$ cat config.mk
export PLATFORM = asap7
export DESIGN_NAME = mc_control_fsm_flat
export DESIGN_NICKNAME = d
export VERILOG_FILES = /design/src/rtl/mc_pkg.sv /design/src/rtl/mc_control_fsm_if.sv /design/src/rtl/mc_decode.sv /design/src/rtl/mc_control_fsm.sv /design/src/flat_wrapper.sv
export SDC_FILE = /design/constraint.sdc
export NUM_CORES = 1
export LEC_CHECK = 0
export CAP_MARGIN = 20
export CORE_ASPECT_RATIO = 1.5
export CORE_UTILIZATION = 50
export CORNER = TC
export CTS_BUF_LIST = BUFx2_ASAP7_75t_R
export CTS_CLUSTER_SIZE = 40
export DETAILED_ROUTE_END_ITERATION = 10
export DONT_BUFFER_PORTS = 1
export PLACE_DENSITY = 0.74
export SETUP_SLACK_MARGIN = 50.0
export SLEW_MARGIN = 20
export SYNTH_ARGS = -nofsm -noshare
export SYNTH_HDL_FRONTEND = slang
export SYNTH_SLANG_ARGS = --single-unit
$ cat constraint.sdc
# times in ps, capacitances in fF
create_clock -name clk -period 370 [get_ports clk]
set_input_delay 37 -clock clk [delete_from_list [all_inputs] [get_ports clk]]
set_output_delay 37 -clock clk [all_outputs]
set_load 2 [all_outputs]
$ cat src/rtl/mc_pkg.sv
// Shared definitions for the multi-cycle MIPS control unit.
//   state_e  : FSM state encoding (FETCH/DECODE/EXEC/MEM/WB)
//   OP_*     : instr[31:26] opcode values
//   FN_*     : instr[5:0] funct values for R-type instructions
//   ALU_*    : aluopration encodings seen by the datapath ALU
//   ctrl_t   : every datapath control bundled as one packed word
package mc_pkg;

  typedef enum logic [2:0] {
    FETCH  = 3'd0,
    DECODE = 3'd1,
    EXEC   = 3'd2,
    MEM    = 3'd3,
    WB     = 3'd4
  } state_e;

  localparam logic [5:0] OP_RTYPE = 6'h00;
  localparam logic [5:0] OP_J     = 6'h02;
  localparam logic [5:0] OP_JAL   = 6'h03;
  localparam logic [5:0] OP_BEQ   = 6'h04;
  localparam logic [5:0] OP_ADDI  = 6'h08;
  localparam logic [5:0] OP_SLTI  = 6'h0A;
  localparam logic [5:0] OP_LW    = 6'h23;
  localparam logic [5:0] OP_SW    = 6'h2B;

  localparam logic [5:0] FN_JR  = 6'h08;
  localparam logic [5:0] FN_ADD = 6'h20;
  localparam logic [5:0] FN_SUB = 6'h22;
  localparam logic [5:0] FN_AND = 6'h24;
  localparam logic [5:0] FN_OR  = 6'h25;
  localparam logic [5:0] FN_SLT = 6'h2A;

  localparam logic [2:0] ALU_AND = 3'b000;
  localparam logic [2:0] ALU_OR  = 3'b001;
  localparam logic [2:0] ALU_ADD = 3'b010;
  localparam logic [2:0] ALU_SUB = 3'b110;
  localparam logic [2:0] ALU_SLT = 3'b111;

  typedef struct packed {
    logic       ir_en;
    logic       pc_en;
    logic       selreg;
    logic       regdst;
    logic       alusrc;
    logic       memread;
    logic       memwrite;
    logic       regwrite;
    logic       memtoreg;
    logic       pcsrc;
    logic       jal;
    logic       jr;
    logic       jmp;
    logic [2:0] aluop;
  } ctrl_t;

  function automatic logic is_mem_op(input logic [5:0] op);
    return (op == OP_LW) || (op == OP_SW);
  endfunction

  // ALU operation for the five arithmetic R-type functs; others map to ADD.
  function automatic logic [2:0] alu_of_funct(input logic [5:0] fn);
    logic [2:0] r;
    case (fn)
      FN_SUB:  r = ALU_SUB;
      FN_AND:  r = ALU_AND;
      FN_OR:   r = ALU_OR;
      FN_SLT:  r = ALU_SLT;
      default: r = ALU_ADD;
    endcase
    return r;
  endfunction

endpackage

$ cat src/rtl/mc_control_fsm_if.sv
// Control/status bundle between mc_control_fsm and the MIPS datapath.
//   master : control unit side (consumes opcode/opr/zero/mem_ready,
//            drives all datapath controls and status outputs)
//   slave  : datapath / memory side
interface mc_control_fsm_if #(
  parameter int unsigned CNT_W = 32
);
  logic [5:0]       opcode;
  logic [5:0]       opr;
  logic             zero;
  logic             mem_ready;
  logic             ir_en;
  logic             pc_en;
  logic             selreg;
  logic             regdst;
  logic             alusrc;
  logic             memread;
  logic             memwrite;
  logic             regwrite;
  logic             memtoreg;
  logic             pcsrc;
  logic             jal;
  logic             jr;
  logic             jmp;
  logic [2:0]       aluopration;
  logic             illegal;
  logic             mem_timeout;
  logic [CNT_W-1:0] instret;

  modport master (
    input  opcode, opr, zero, mem_ready,
    output ir_en, pc_en, selreg, regdst, alusrc, memread, memwrite,
           regwrite, memtoreg, pcsrc, jal, jr, jmp, aluopration,
           illegal, mem_timeout, instret
  );

  modport slave (
    output opcode, opr, zero, mem_ready,
    input  ir_en, pc_en, selreg, regdst, alusrc, memread, memwrite,
           regwrite, memtoreg, pcsrc, jal, jr, jmp, aluopration,
           illegal, mem_timeout, instret
  );
endinterface

$ cat src/rtl/mc_decode.sv
// Combinational control decode for the multi-cycle MIPS control unit.
//   state   : current FSM state
//   opcode  : latched instr[31:26]
//   funct   : latched instr[5:0]
//   zero    : live ALU zero flag (only feeds pcsrc on beq)
//   ctrl    : Moore datapath controls for this state/instruction
//   illegal : high in EXEC for an undecodable instruction
// The MEM-state pc_en (which depends on mem_ready / timeout) is added by
// the top level; here MEM only carries the address-phase controls.
module mc_decode
  import mc_pkg::*;
(
  input  state_e     state,
  input  logic [5:0] opcode,
  input  logic [5:0] funct,
  input  logic       zero,
  output ctrl_t      ctrl,
  output logic       illegal
);

  always_comb begin
    ctrl    = '0;
    illegal = 1'b0;
    case (state)
      FETCH: ctrl.ir_en = 1'b1;
      DECODE: ;
      EXEC: begin
        ctrl.pc_en = 1'b1;
        case (opcode)
          OP_RTYPE: begin
            case (funct)
              FN_ADD, FN_SUB, FN_AND, FN_OR, FN_SLT: begin
                ctrl.regdst   = 1'b1;
                ctrl.regwrite = 1'b1;
                ctrl.aluop    = alu_of_funct(funct);
              end
              FN_JR: begin
                ctrl.jmp   = 1'b1;
                ctrl.jr    = 1'b1;
                ctrl.aluop = ALU_ADD;
              end
              default: illegal = 1'b1;
            endcase
          end
          OP_ADDI: begin
            ctrl.alusrc   = 1'b1;
            ctrl.regwrite = 1'b1;
            ctrl.aluop    = ALU_ADD;
          end
          OP_SLTI: begin
            ctrl.alusrc   = 1'b1;
            ctrl.regwrite = 1'b1;
            ctrl.aluop    = ALU_SLT;
          end
          OP_BEQ: begin
            ctrl.aluop = ALU_SUB;
            ctrl.pcsrc = zero;
          end
          OP_J: ctrl.jmp = 1'b1;
          OP_JAL: begin
            ctrl.jmp      = 1'b1;
            ctrl.jal      = 1'b1;
            ctrl.selreg   = 1'b1;
            ctrl.regwrite = 1'b1;
          end
          default: illegal = 1'b1;
        endcase
      end
      MEM: begin
        ctrl.alusrc   = 1'b1;
        ctrl.aluop    = ALU_ADD;
        ctrl.memread  = (opcode == OP_LW);
        ctrl.memwrite = (opcode == OP_SW);
      end
      WB: begin
        ctrl.memtoreg = 1'b1;
        ctrl.regwrite = 1'b1;
        ctrl.alusrc   = 1'b1;
        ctrl.aluop    = ALU_ADD;
        ctrl.pc_en    = 1'b1;
      end
      default: ;
    endcase
  end

endmodule

$ cat src/rtl/mc_control_fsm.sv
// Multi-cycle control unit sitting directly upstream of the MIPS datapath.
// One FSM pass (FETCH -> DECODE -> EXEC | MEM [-> WB]) per instruction.
//   clk          : rising-edge clock
//   rst          : asynchronous active-low reset
//   bus (master) : opcode/opr/zero/mem_ready in; all datapath controls,
//                  illegal / mem_timeout pulses and instret count out
// Parameters:
//   MEM_TIMEOUT  : cycles to wait for mem_ready before aborting (>= 1)
//   CNT_W        : retired-instruction counter width
module mc_control_fsm
  import mc_pkg::*;
#(
  parameter int unsigned MEM_TIMEOUT = 255,
  parameter int unsigned CNT_W       = 32
) (
  input  logic               clk,
  input  logic               rst,
  mc_control_fsm_if.master   bus
);

  localparam int unsigned WAIT_W = (MEM_TIMEOUT < 2) ? 1 : $clog2(MEM_TIMEOUT + 1);
  localparam logic [WAIT_W-1:0] WAIT_LAST = WAIT_W'(MEM_TIMEOUT - 1);

  state_e            state_q, state_d;
  logic [5:0]        op_q, op_d;
  logic [5:0]        fn_q, fn_d;
  logic [WAIT_W-1:0] wait_q, wait_d;
  logic [CNT_W-1:0]  instret_q, instret_d;

  ctrl_t dec_ctrl;
  ctrl_t ctrl;
  ctrl_t ctrl_out;
  logic  dec_illegal;
  logic  timeout_hit;

  mc_decode u_decode (
    .state   (state_q),
    .opcode  (op_q),
    .funct   (fn_q),
    .zero    (bus.zero),
    .ctrl    (dec_ctrl),
    .illegal (dec_illegal)
  );

  always_comb begin
    state_d     = state_q;
    op_d        = op_q;
    fn_d        = fn_q;
    wait_d      = wait_q;
    instret_d   = instret_q;
    ctrl        = dec_ctrl;
    timeout_hit = 1'b0;

    case (state_q)
      FETCH: state_d = DECODE;
      DECODE: begin
        op_d    = bus.opcode;
        fn_d    = bus.opr;
        // Branch on the live opcode: the latched copy is only valid next cycle.
        state_d = is_mem_op(bus.opcode) ? MEM : EXEC;
      end
      EXEC: state_d = FETCH;
      MEM: begin
        // mem_ready is checked first so it wins over a coincident timeout.
        if (bus.mem_ready) begin
          wait_d = '0;
          if (op_q == OP_LW) begin
            state_d = WB;
          end else begin
            ctrl.pc_en = 1'b1;
            state_d    = FETCH;
          end
        end else if (wait_q == WAIT_LAST) begin
          // This idle cycle brings the count to MEM_TIMEOUT: abort.
          timeout_hit = 1'b1;
          ctrl.pc_en  = 1'b1;
          wait_d      = '0;
          state_d     = FETCH;
        end else begin
          wait_d = wait_q + 1'b1;
        end
      end
      WB: state_d = FETCH;
      default: state_d = FETCH;
    endcase

    if (ctrl.pc_en && !dec_illegal && !timeout_hit) begin
      instret_d = instret_q + 1'b1;
    end
  end

  always_ff @(posedge clk or negedge rst) begin
    if (!rst) begin
      state_q   <= FETCH;
      op_q      <= '0;
      fn_q      <= '0;
      wait_q    <= '0;
      instret_q <= '0;
    end else begin
      state_q   <= state_d;
      op_q      <= op_d;
      fn_q      <= fn_d;
      wait_q    <= wait_d;
      instret_q <= instret_d;
    end
  end

  // Outputs are forced low while reset is held, so an in-flight memory
  // access is dropped immediately rather than at the next clock.
  always_comb begin
    ctrl_out = rst ? ctrl : '0;
  end

  assign bus.ir_en       = ctrl_out.ir_en;
  assign bus.pc_en       = ctrl_out.pc_en;
  assign bus.selreg      = ctrl_out.selreg;
  assign bus.regdst      = ctrl_out.regdst;
  assign bus.alusrc      = ctrl_out.alusrc;
  assign bus.memread     = ctrl_out.memread;
  assign bus.memwrite    = ctrl_out.memwrite;
  assign bus.regwrite    = ctrl_out.regwrite;
  assign bus.memtoreg    = ctrl_out.memtoreg;
  assign bus.pcsrc       = ctrl_out.pcsrc;
  assign bus.jal         = ctrl_out.jal;
  assign bus.jr          = ctrl_out.jr;
  assign bus.jmp         = ctrl_out.jmp;
  assign bus.aluopration = ctrl_out.aluop;
  assign bus.illegal     = rst & dec_illegal;
  assign bus.mem_timeout = rst & timeout_hit;
  assign bus.instret     = instret_q;

endmodule

$ cat src/flat_wrapper.sv
// flat-port wrapper written by rule: the top's interface ports become plain ports
module mc_control_fsm_flat import mc_pkg::*;
#(
  parameter int unsigned MEM_TIMEOUT = 255,
  parameter int unsigned CNT_W       = 32
)
  (clk, rst, bus_opcode, bus_opr, bus_zero, bus_mem_ready, bus_ir_en, bus_pc_en, bus_selreg, bus_regdst, bus_alusrc, bus_memread, bus_memwrite, bus_regwrite, bus_memtoreg, bus_pcsrc, bus_jal, bus_jr, bus_jmp, bus_aluopration, bus_illegal, bus_mem_timeout, bus_instret);
  mc_control_fsm_if #(.CNT_W(CNT_W)) bus_i ();
  input  logic clk;
  input  logic rst;
  input wire logic [$bits(bus_i.opcode)-1:0] bus_opcode;
  input wire logic [$bits(bus_i.opr)-1:0] bus_opr;
  input wire logic [$bits(bus_i.zero)-1:0] bus_zero;
  input wire logic [$bits(bus_i.mem_ready)-1:0] bus_mem_ready;
  output wire logic [$bits(bus_i.ir_en)-1:0] bus_ir_en;
  output wire logic [$bits(bus_i.pc_en)-1:0] bus_pc_en;
  output wire logic [$bits(bus_i.selreg)-1:0] bus_selreg;
  output wire logic [$bits(bus_i.regdst)-1:0] bus_regdst;
  output wire logic [$bits(bus_i.alusrc)-1:0] bus_alusrc;
  output wire logic [$bits(bus_i.memread)-1:0] bus_memread;
  output wire logic [$bits(bus_i.memwrite)-1:0] bus_memwrite;
  output wire logic [$bits(bus_i.regwrite)-1:0] bus_regwrite;
  output wire logic [$bits(bus_i.memtoreg)-1:0] bus_memtoreg;
  output wire logic [$bits(bus_i.pcsrc)-1:0] bus_pcsrc;
  output wire logic [$bits(bus_i.jal)-1:0] bus_jal;
  output wire logic [$bits(bus_i.jr)-1:0] bus_jr;
  output wire logic [$bits(bus_i.jmp)-1:0] bus_jmp;
  output wire logic [$bits(bus_i.aluopration)-1:0] bus_aluopration;
  output wire logic [$bits(bus_i.illegal)-1:0] bus_illegal;
  output wire logic [$bits(bus_i.mem_timeout)-1:0] bus_mem_timeout;
  output wire logic [$bits(bus_i.instret)-1:0] bus_instret;
  assign bus_i.opcode = bus_opcode;
  assign bus_i.opr = bus_opr;
  assign bus_i.zero = bus_zero;
  assign bus_i.mem_ready = bus_mem_ready;
  assign bus_ir_en = bus_i.ir_en;
  assign bus_pc_en = bus_i.pc_en;
  assign bus_selreg = bus_i.selreg;
  assign bus_regdst = bus_i.regdst;
  assign bus_alusrc = bus_i.alusrc;
  assign bus_memread = bus_i.memread;
  assign bus_memwrite = bus_i.memwrite;
  assign bus_regwrite = bus_i.regwrite;
  assign bus_memtoreg = bus_i.memtoreg;
  assign bus_pcsrc = bus_i.pcsrc;
  assign bus_jal = bus_i.jal;
  assign bus_jr = bus_i.jr;
  assign bus_jmp = bus_i.jmp;
  assign bus_aluopration = bus_i.aluopration;
  assign bus_illegal = bus_i.illegal;
  assign bus_mem_timeout = bus_i.mem_timeout;
  assign bus_instret = bus_i.instret;
  mc_control_fsm #(.MEM_TIMEOUT(MEM_TIMEOUT), .CNT_W(CNT_W)) u_core (.clk(clk), .rst(rst), .bus(bus_i));
endmodule
==> flow_summary.ini, run 1 <==
[detailed_routing]
vias_per_cell = 6.47
finalWirelength_um = 1040
antenna_left = 0
routedWlPerCell_um = 1.85
drt-pass1-iter-count = 4
drc = 0
drt_iter0_markers = 67
vias = 3649

[logic_synthesis]
syn_area_um2 = 47.2
synth_cells = 338
synth_comb_area_leader = simple AND/OR/NAND/NOR gates
ys_ff_latch = 55
synth.largest_area_cell = DFFASRHQNx1
async_flop_share_pct = 100
yosysTopAreaCellShare_pct = 44.1
synth-main-ff-cell = DFFASRHQNx1
avgSynthCellArea_um2 = 0.140
ys_warn_count = 1
synthSimpleGateAreaFrac_pct = 27.4
synth.distinct_cells = 33
synth_commonest_cells = INVx1, DFFASRHQNx1, AND3x1
synth-adder-area-share_pct = 0
synthXorXnorAreaFrac_pct = 10.4
synth-compound-area-share_pct = 10.4
ys_seq_area_share_pct = 44.1
synth_most_common_cell = INVx1
synthTopCellsByArea = DFFASRHQNx1, XNOR2x2, INVx1

[cts]
cts_tree = built
root_buffer = BUFx2
cts_max_path_buffers = 2
cts_num_sinks = 55
path_clk_slew_ps = 51
cts_inserted_buffers = 5
clk_latency_ps = 62
h-tree-depth = 2

[worst_setup_path]
critical_path_class = reg2out
timing.rr.start = u_core.bus.instret[4]
slowest_delay_ps = 68
critPathRequiredTime_ps = 333
cp_slowest_cell = DFFASRHQNx1
crit_top_cell = INVx1
startpoint = u_core.fn_q[4]
crit_chain = INVx1 -> BUFx3 -> OR5x1 -> INVx1 -> OR3x1 -> AO21x1 -> AO221x1
crit_arrival_ps = 303
cp-end-kind = output port
cp-start-kind = register
crit_fanout = 2

[final_layout]
fin_nets = 493
seq_area_um2 = 20.8
diodes = 0
multiInputGateArea_um2 = 24.9
final_area_um2 = 61.9
n_fill_cell = 452
drive_gt1_share_pct = 36.2
syn2layout_area_growth_pct = 31.1

[floorplan]
dieHeight_um = 13.9
pin_count = 66
die-area_um2 = 138
coreArea_um2 = 91.5
die_x_um = 9.94
start_util_pct = 51.6
num_rows = 43

[place]
post-dp-hpwl_um = 680
post-place-ws_ps = 20.9
placement.io_buffers = 0
placed_area_um2 = 53.3
gp_congestion = 0.550

[pwr]
power_density_nw_per_um2 = 14200
p_clk_share_pct = 8.1
p_leak_nw = 47.0
combinationalPowerShare_pct = 60.9
seqPwrFrac_pct = 31.0
p_int_mw = 0.520
fin_total_pwr_mw = 0.881
switchingPower_mw = 0.361
vdd_drop_max_mv = 4.16
p_sw_share_pct = 41.0

[timing]
tightest_slew_ps = 243
setup_ws_ps = 30.5
fin_crit_sh_pct = 91.8
finalClockSkew_ps = 9.03
setup_viol = 0
grt_setup_unrepaired = yes
fmax_ghz = 2.95
fin_crit_ps = 340
slew_headroom_pct = 24.2
slew_violations = 0
setup_total_negative_slack_ps = 0
holdWs_ps = 3.05
hold_violations = 0

[outcome]
status = complete, no violations

[global_route]
grtUsageTotal_pct = 9.11
grt_pass1_wl_um = 1630
overflow = 0
grt_pass1_vias = 3397
grt_max_degree = 56

[min_path]
worstHoldStart = bus_mem_ready
hold_class = in2reg

[job]
cap_viol_max_count = 0
## repair_timing
action                                 CTS  global route
endpoints found under the hold margin   69             1
setup endpoints to repair               41            44
gates cloned                             2             0
pin swaps                               21            21
gates resized for setup                 15             4
hold buffers                            26             1
setup buffers                           36            17
## layout by cell type, fill, tap and decap left out, types with 12 or more instances in the layout
cell type,count
AND3x1,19
AND4x1,12
BUFx2,32
OR4x1,13
AO21x1,23
NOR2x1,23
DFFASRHQNx1,55
AND2x2,14
OR3x1,15
INVx1,52
XNOR2x2,19
BUFx3,57
TIEHIx1,55
## through the flow
stage | cells | utilization (%)
2_1_floorplan | 392 | -
3_3_place_gp | 474 | 58.2
3_5_place_dp | 474 | 58.2
4_1_cts | 546 | 65.4
5_1_grt | 564 | 67.6
6_report | 564 | 67.6
## power groups by stage
stage	logic, mW	registers (mW)	clock network, mW
floorplan	0.318	0.290	0
global placement	0.345	0.294	0
detailed placement	0.349	0.295	0
CTS	0.493	0.275	0.0726
global route	0.556	0.276	0.0780
finish	0.536	0.273	0.0710
## registers in the layout (all words and copies together), names as in the netlist
signal / cells
u_core.wait_q: 8
u_core.state_q: 3
u_core.op_q: 6
u_core.fn_q: 6
u_core.bus.instret: 32
## critical path, delay by kind of cell, from the launching register on
kind,cells,cell delay [ps]
buffers and inverters,3,54
DFF,1,68
AOI/OAI and AO/OA,2,51
and+or+nand+nor,2,71
## cell type report
class,instances,share of cell area (%)
multi-input cells,212,40.3
flip-flops and latches,55,33.7
repair buffers,91,13.0
inverters,57,4.17
well taps,86,4.05
tie cells,55,3.89
clock buffers,5,0.589
clock inverters,3,0.306
## final timing paths
path / end / slack [ps] / depth (start not counted)
worst min register to register: u_core.bus.instret[31] / 57 / 1
max in group asynchronous: u_core.wait_q[5] / 300 / 1
worst min-delay path: u_core.state_q[2] / 3 / 3
worst max-delay path: bus_aluopration[1] / 30 / 7
min in group asynchronous: u_core.bus.instret[14] / 19 / 1
worst max register to register: u_core.bus.instret[29] / 35 / 6
## metal layers
metal / routed length, um / global-route usage (%) / up-vias
M1: - / - / 1364
M2: 299 / 16.6 / 1986
M3: 588 / 22.1 / 256
M4: 123 / 3.07 / 41
M5: 28 / 2.01 / 2
M6: 1 / 0 / 0
M7: 0 / 0 / -
## kinds of logic after synthesis
family | count (synthesis)
AND/OR/NAND/NOR | 135
buffers and inverters | 71
flip-flops | 55
AO/OA/AOI/OAI | 46
XOR/XNOR | 30
other | 1
Power figures use the tool's default switching activity.
==> run 2, diff against run 1 <==
RECOVER_POWER = 50   (was not set)
==> run 2 against run 1 <==
Worst setup slack worse by 0.076 ps. Combinational power about the same. First-iteration DRC count down 3.0%. Critical path type unchanged. Clock skew down 0.24 ps. Core utilization down 0.080 points. Critical endpoint unchanged. Register-to-register slack about the same. Die area unchanged. Cell count unchanged.
==> flow_summary.ini, run 2 (synthesis results as in run 1) <==
[floorplan]
pin_count = 66
num_rows = 43
dieHeight_um = 13.9
die-area_um2 = 138
die_x_um = 9.94
coreArea_um2 = 91.5
start_util_pct = 51.6

[detailed_routing]
drt_iter0_markers = 65
routedWlPerCell_um = 1.84
drt-pass1-iter-count = 4
antenna_left = 0
finalWirelength_um = 1040
vias_per_cell = 6.49
vias = 3659
drc = 0

[timing]
fin_crit_sh_pct = 91.8
slew_headroom_pct = 25.5
setup_viol = 0
hold_violations = 0
grt_setup_unrepaired = yes
tightest_slew_ps = 239
fmax_ghz = 2.94
slew_violations = 0
setup_total_negative_slack_ps = 0
finalClockSkew_ps = 8.79
fin_crit_ps = 340
setup_ws_ps = 30.4

[worst_setup_path]
critPathRequiredTime_ps = 333
r2r-end = u_core.bus.instret[29]
cp-start-kind = register
crit_arrival_ps = 303
timing.rr.start = u_core.bus.instret[4]
rrSetupSlack_ps = 35
cp_top_family = simple AND/OR/NAND/NOR gates
startpoint = u_core.fn_q[4]
reg2reg_depth = 6
critical_path_class = reg2out
crit_fanout = 2
cp_num_cells = 7
cp_slowest_cell = DFFASRHQNx1
crit_buf_inv = 3
cp-endpoint = bus_aluopration[1]
crit_top_cell = INVx1
slowest_delay_ps = 68
cp-end-kind = output port
crit_chain = INVx1 -> BUFx3 -> OR5x1 -> INVx1 -> OR3x1 -> AO21x1 -> AO221x1

[final_layout]
syn2layout_area_growth_pct = 30.9
drive_gt1_share_pct = 36.2
final_cell_mix = DFFASRHQNx1, TIEHIx1, INVx1, BUFx3, BUFx2
n_fill_cell = 454
multiInputGateArea_um2 = 24.9
largest_reg_flops = 32
seq_area_um2 = 20.8
diodes = 0
fin_nets = 493

[place]
post-place-ws_ps = 20.9
placement.io_buffers = 0
gp_congestion = 0.550
post-dp-hpwl_um = 680

[cts]
clk_latency_ps = 61
h-tree-depth = 2
root_buffer = BUFx2
cts_max_path_buffers = 2
path_clk_slew_ps = 51
cts_inserted_buffers = 5
cts_num_sinks = 55
cts_tree = built

[global_route]
grtUsageTotal_pct = 9.11
grt_pass1_wl_um = 1630
grt_pass1_vias = 3397
overflow = 0
grt_max_degree = 56

[pwr]
vdd_drop_max_mv = 4.15
p_leak_nw = 46.8
power_density_nw_per_um2 = 14200

[outcome]
status = complete, no violations

[min_path]
hold_class = in2reg

[job]
cap_viol_max_count = 0
-- run 2: cell count changes in the layout (fill, tap and decap cells not counted) --
cell,previous run,this run
BUFx2,32,37
BUFx3,57,52
-- run 2: how the worst min path moves through the flow --
stage                              from                     end  slack (ps)  depth (start not counted)
after floorplan                     rst   u_core.bus.instret[0]          16                          0
final                     bus_mem_ready       u_core.state_q[2]           4                          3
after global placement              rst  u_core.bus.instret[14]          17                          0
after CTS                 bus_opcode[1]          u_core.op_q[1]           1                          3
after detailed placement            rst  u_core.bus.instret[14]          17                          0
after global routing      bus_opcode[5]          u_core.op_q[5]         0.5                          3
-- run 2: area by class of cell --
cell class,count,share of cell area [%]
tie,55,3.89
timing repair buffer,91,12.9
tap,86,4.06
sequential,55,33.7
multi-input combinational,212,40.3
clock inverter,3,0.307
inverter,57,4.17
clock buffer,5,0.589
-- run 2: per-stage QoR --
step | cells | hold slack [ps] | cell area, um^2 | util [%] | power [mW]
after floorplan | 392 | 15.8 | 51.0 | - | 0.608
after global placement | 474 | 16.9 | 53.3 | 58.2 | 0.640
after detailed placement | 474 | 17.0 | 53.3 | 58.2 | 0.644
after CTS | 546 | 1.15 | 59.9 | 65.4 | 0.840
after global routing | 564 | 0.507 | 61.8 | 67.6 | 0.907
final | 564 | 3.59 | 61.8 | 67.6 | 0.877
-- run 2: worst register-to-register path: cells and delay by family (launching register included) --
family	cells	stage delay (ps)
flip-flops	1	69
XOR/XNOR	1	22
AND/OR/NAND/NOR	5	222
-- run 2: what timing repair did --
action,in CTS,in global routing
setup endpoints to repair,41,44
gates cloned,2,0
hold endpoints to repair,69,1
gates resized for setup,15,4
pin swaps,21,21
hold buffers,26,1
setup buffers,36,17
-- run 2: report_power, final --
group | total, mW | internal (mW) | switching [mW]
logic | 0.533 | 0.268 | 0.265
registers | 0.273 | 0.232 | 0.0413
clock network | 0.0709 | 0.0165 | 0.0544
total | 0.877 | 0.517 | 0.361
-- run 2: per-layer routing --
layer | GRT usage, % | vias to the layer above | wire length [um] | share of wire, %
M1 | - | 1365 | - | -
M2 | 16.6 | 1993 | 295 | 28
M3 | 22.1 | 268 | 590 | 57
M4 | 3.07 | 33 | 125 | 12
M5 | 2.01 | 0 | 26 | 2.5
M6 | 0 | 0 | 0 | 0
M7 | 0 | - | 0 | 0
==> run 3, diff against run 2 <==
RECOVER_POWER = 25   (was 50)
REMOVE_ABC_BUFFERS = 1   (was not set)
==> run 3 against run 2 <==
Non-clock buffer count increased by 17. Largest power group unchanged. Maximum frequency decreased by 0.37%. Combinational power increased by 6.0%. Critical path type unchanged.
==> flow_summary.ini, run 3 (synthesis results as in run 1) <==
[timing]
fmax_ghz = 2.93
slew_headroom_pct = 65.0
setup_total_negative_slack_ps = 0
grt_setup_unrepaired = yes
fin_crit_sh_pct = 92.1
slew_violations = 0
finalClockSkew_ps = 7.71
tightest_slew_ps = 112
hold_violations = 0
holdWs_ps = 3.53
setup_viol = 0
fin_crit_ps = 341

[final_layout]
syn2layout_area_growth_pct = 34.8
final_area_um2 = 63.7
final_cells = 581
mostFrequentLayoutCell = BUFx3
drive_gt1_share_pct = 39.0
largest_reg_flops = 32
seq_area_um2 = 20.8
n_fill_cell = 428
fin_nets = 510
final_cell_mix = BUFx3, DFFASRHQNx1, TIEHIx1, INVx1, BUFx2
multiInputGateArea_um2 = 25.3
diodes = 0
fin_util_pct = 69.6

[worst_setup_path]
crit_arrival_ps = 304
critPathRequiredTime_ps = 333
critical_path_class = reg2out
cp-start-kind = register
rrSetupSlack_ps = 29
crit_buf_inv = 1
timing.rr.start = u_core.fn_q[4]
r2r-end = u_core.bus.instret[21]
startpoint = u_core.fn_q[1]
slowest_delay_ps = 72
cp-end-kind = output port
crit_fanout = 4
cp_top_family = simple AND/OR/NAND/NOR gates
crit_chain = INVx2 -> OR5x1 -> AND3x1 -> OR3x1 -> AO21x1 -> AO221x1
cp_slowest_cell = DFFASRHQNx1
reg2reg_depth = 8

[min_path]
hold_class = in2reg
worstHoldStart = bus_opcode[0]
hold_end = u_core.op_q[0]
hold_depth = 3

[pwr]
p_leak_nw = 49.4
power_density_nw_per_um2 = 14300
vdd_drop_max_mv = 4.44

[cts]
h-tree-depth = 2
root_buffer = BUFx2
path_clk_slew_ps = 49
clk_latency_ps = 61
cts_num_sinks = 55
cts_tree = built
cts_max_path_buffers = 2
cts_inserted_buffers = 5

[place]
gp_congestion = 0.564
placed_area_um2 = 51.9
placement.io_buffers = 0
placedCellCount = 474
post-dp-hpwl_um = 670

[floorplan]
coreArea_um2 = 91.5
start_util_pct = 51.6
die-area_um2 = 138
pin_count = 66
num_rows = 43
die_x_um = 9.94
dieHeight_um = 13.9

[detailed_routing]
wl_m2_um = 330
routed-wl-m4_um = 119
finalWirelength_um = 1100
vias_per_cell = 6.43
drt_iter0_markers = 54
drt-pass1-iter-count = 4
antenna_left = 0
vias = 3737
drc = 0
m3_length_um = 619
routedWlPerCell_um = 1.90

[global_route]
overflow = 0
grt_pass1_wl_um = 1670
grt_max_degree = 56
grt_pass1_vias = 3517
grtUsageTotal_pct = 9.45

[outcome]
status = complete, no violations

[job]
cap_viol_max_count = 0
==> run 3: metrics by stage <==
| step | power [mW] | setup slack [ps] |
|---|---|---|
| floorplan | 0.576 | 16.1 |
| global placement | 0.633 | 27.7 |
| detailed placement | 0.637 | 22.4 |
| CTS | 0.861 | 26.4 |
| global route | 0.940 | 15.3 |
| finish | 0.910 | 29.1 |
==> run 3: layout make-up <==
class | count | area share, %
Clock inverter | 2 | 0.229
Inverter | 57 | 4.08
Tap cell | 86 | 3.94
Clock buffer | 6 | 0.687
Multi-Input combinational cell | 212 | 39.7
Tie cell | 55 | 3.78
Timing Repair Buffer | 108 | 14.9
Sequential cell | 55 | 32.7
==> run 3: worst min-delay path, delay by kind of cell <==
kind,cells,cell delay [ps]
buffers and inverters,2,32
AOI/OAI and AO/OA,1,19
==> run 3: report_power, final <==
part | switching, mW | leakage, nW | internal [mW]
combinational | 0.277 | 38.9 | 0.288
sequential | 0.0392 | 9.93 | 0.231
clock | 0.0558 | 0.563 | 0.0186
==> run 3: worst max-delay path by stage <==
stage,endpoint,slack (ps),cells after the start
floorplan,u_core.bus.instret[30],16,6
global placement,u_core.bus.instret[30],28,6
detailed placement,u_core.bus.instret[30],22,6
CTS,bus_pc_en,26,6
global route,bus_aluopration[1],15,6
finish,bus_aluopration[1],29,6
==> run 3: what timing repair did <==
action	in CTS	in global routing
endpoints found under the setup margin	41	43
endpoints found under the hold margin	68	28
resized for setup	33	10
setup buffers	42	16
cloned	3	2
hold buffers	26	8
pin swaps	30	25
==> run 3: layer usage <==
layer	global-route usage [%]	vias up	share of wire, %
M1	-	1397	-
M2	17.6	2064	30
M3	22.2	237	56
M4	3.25	39	11
M5	2.52	0	3.0
M6	0	0	0
M7	0	-	0
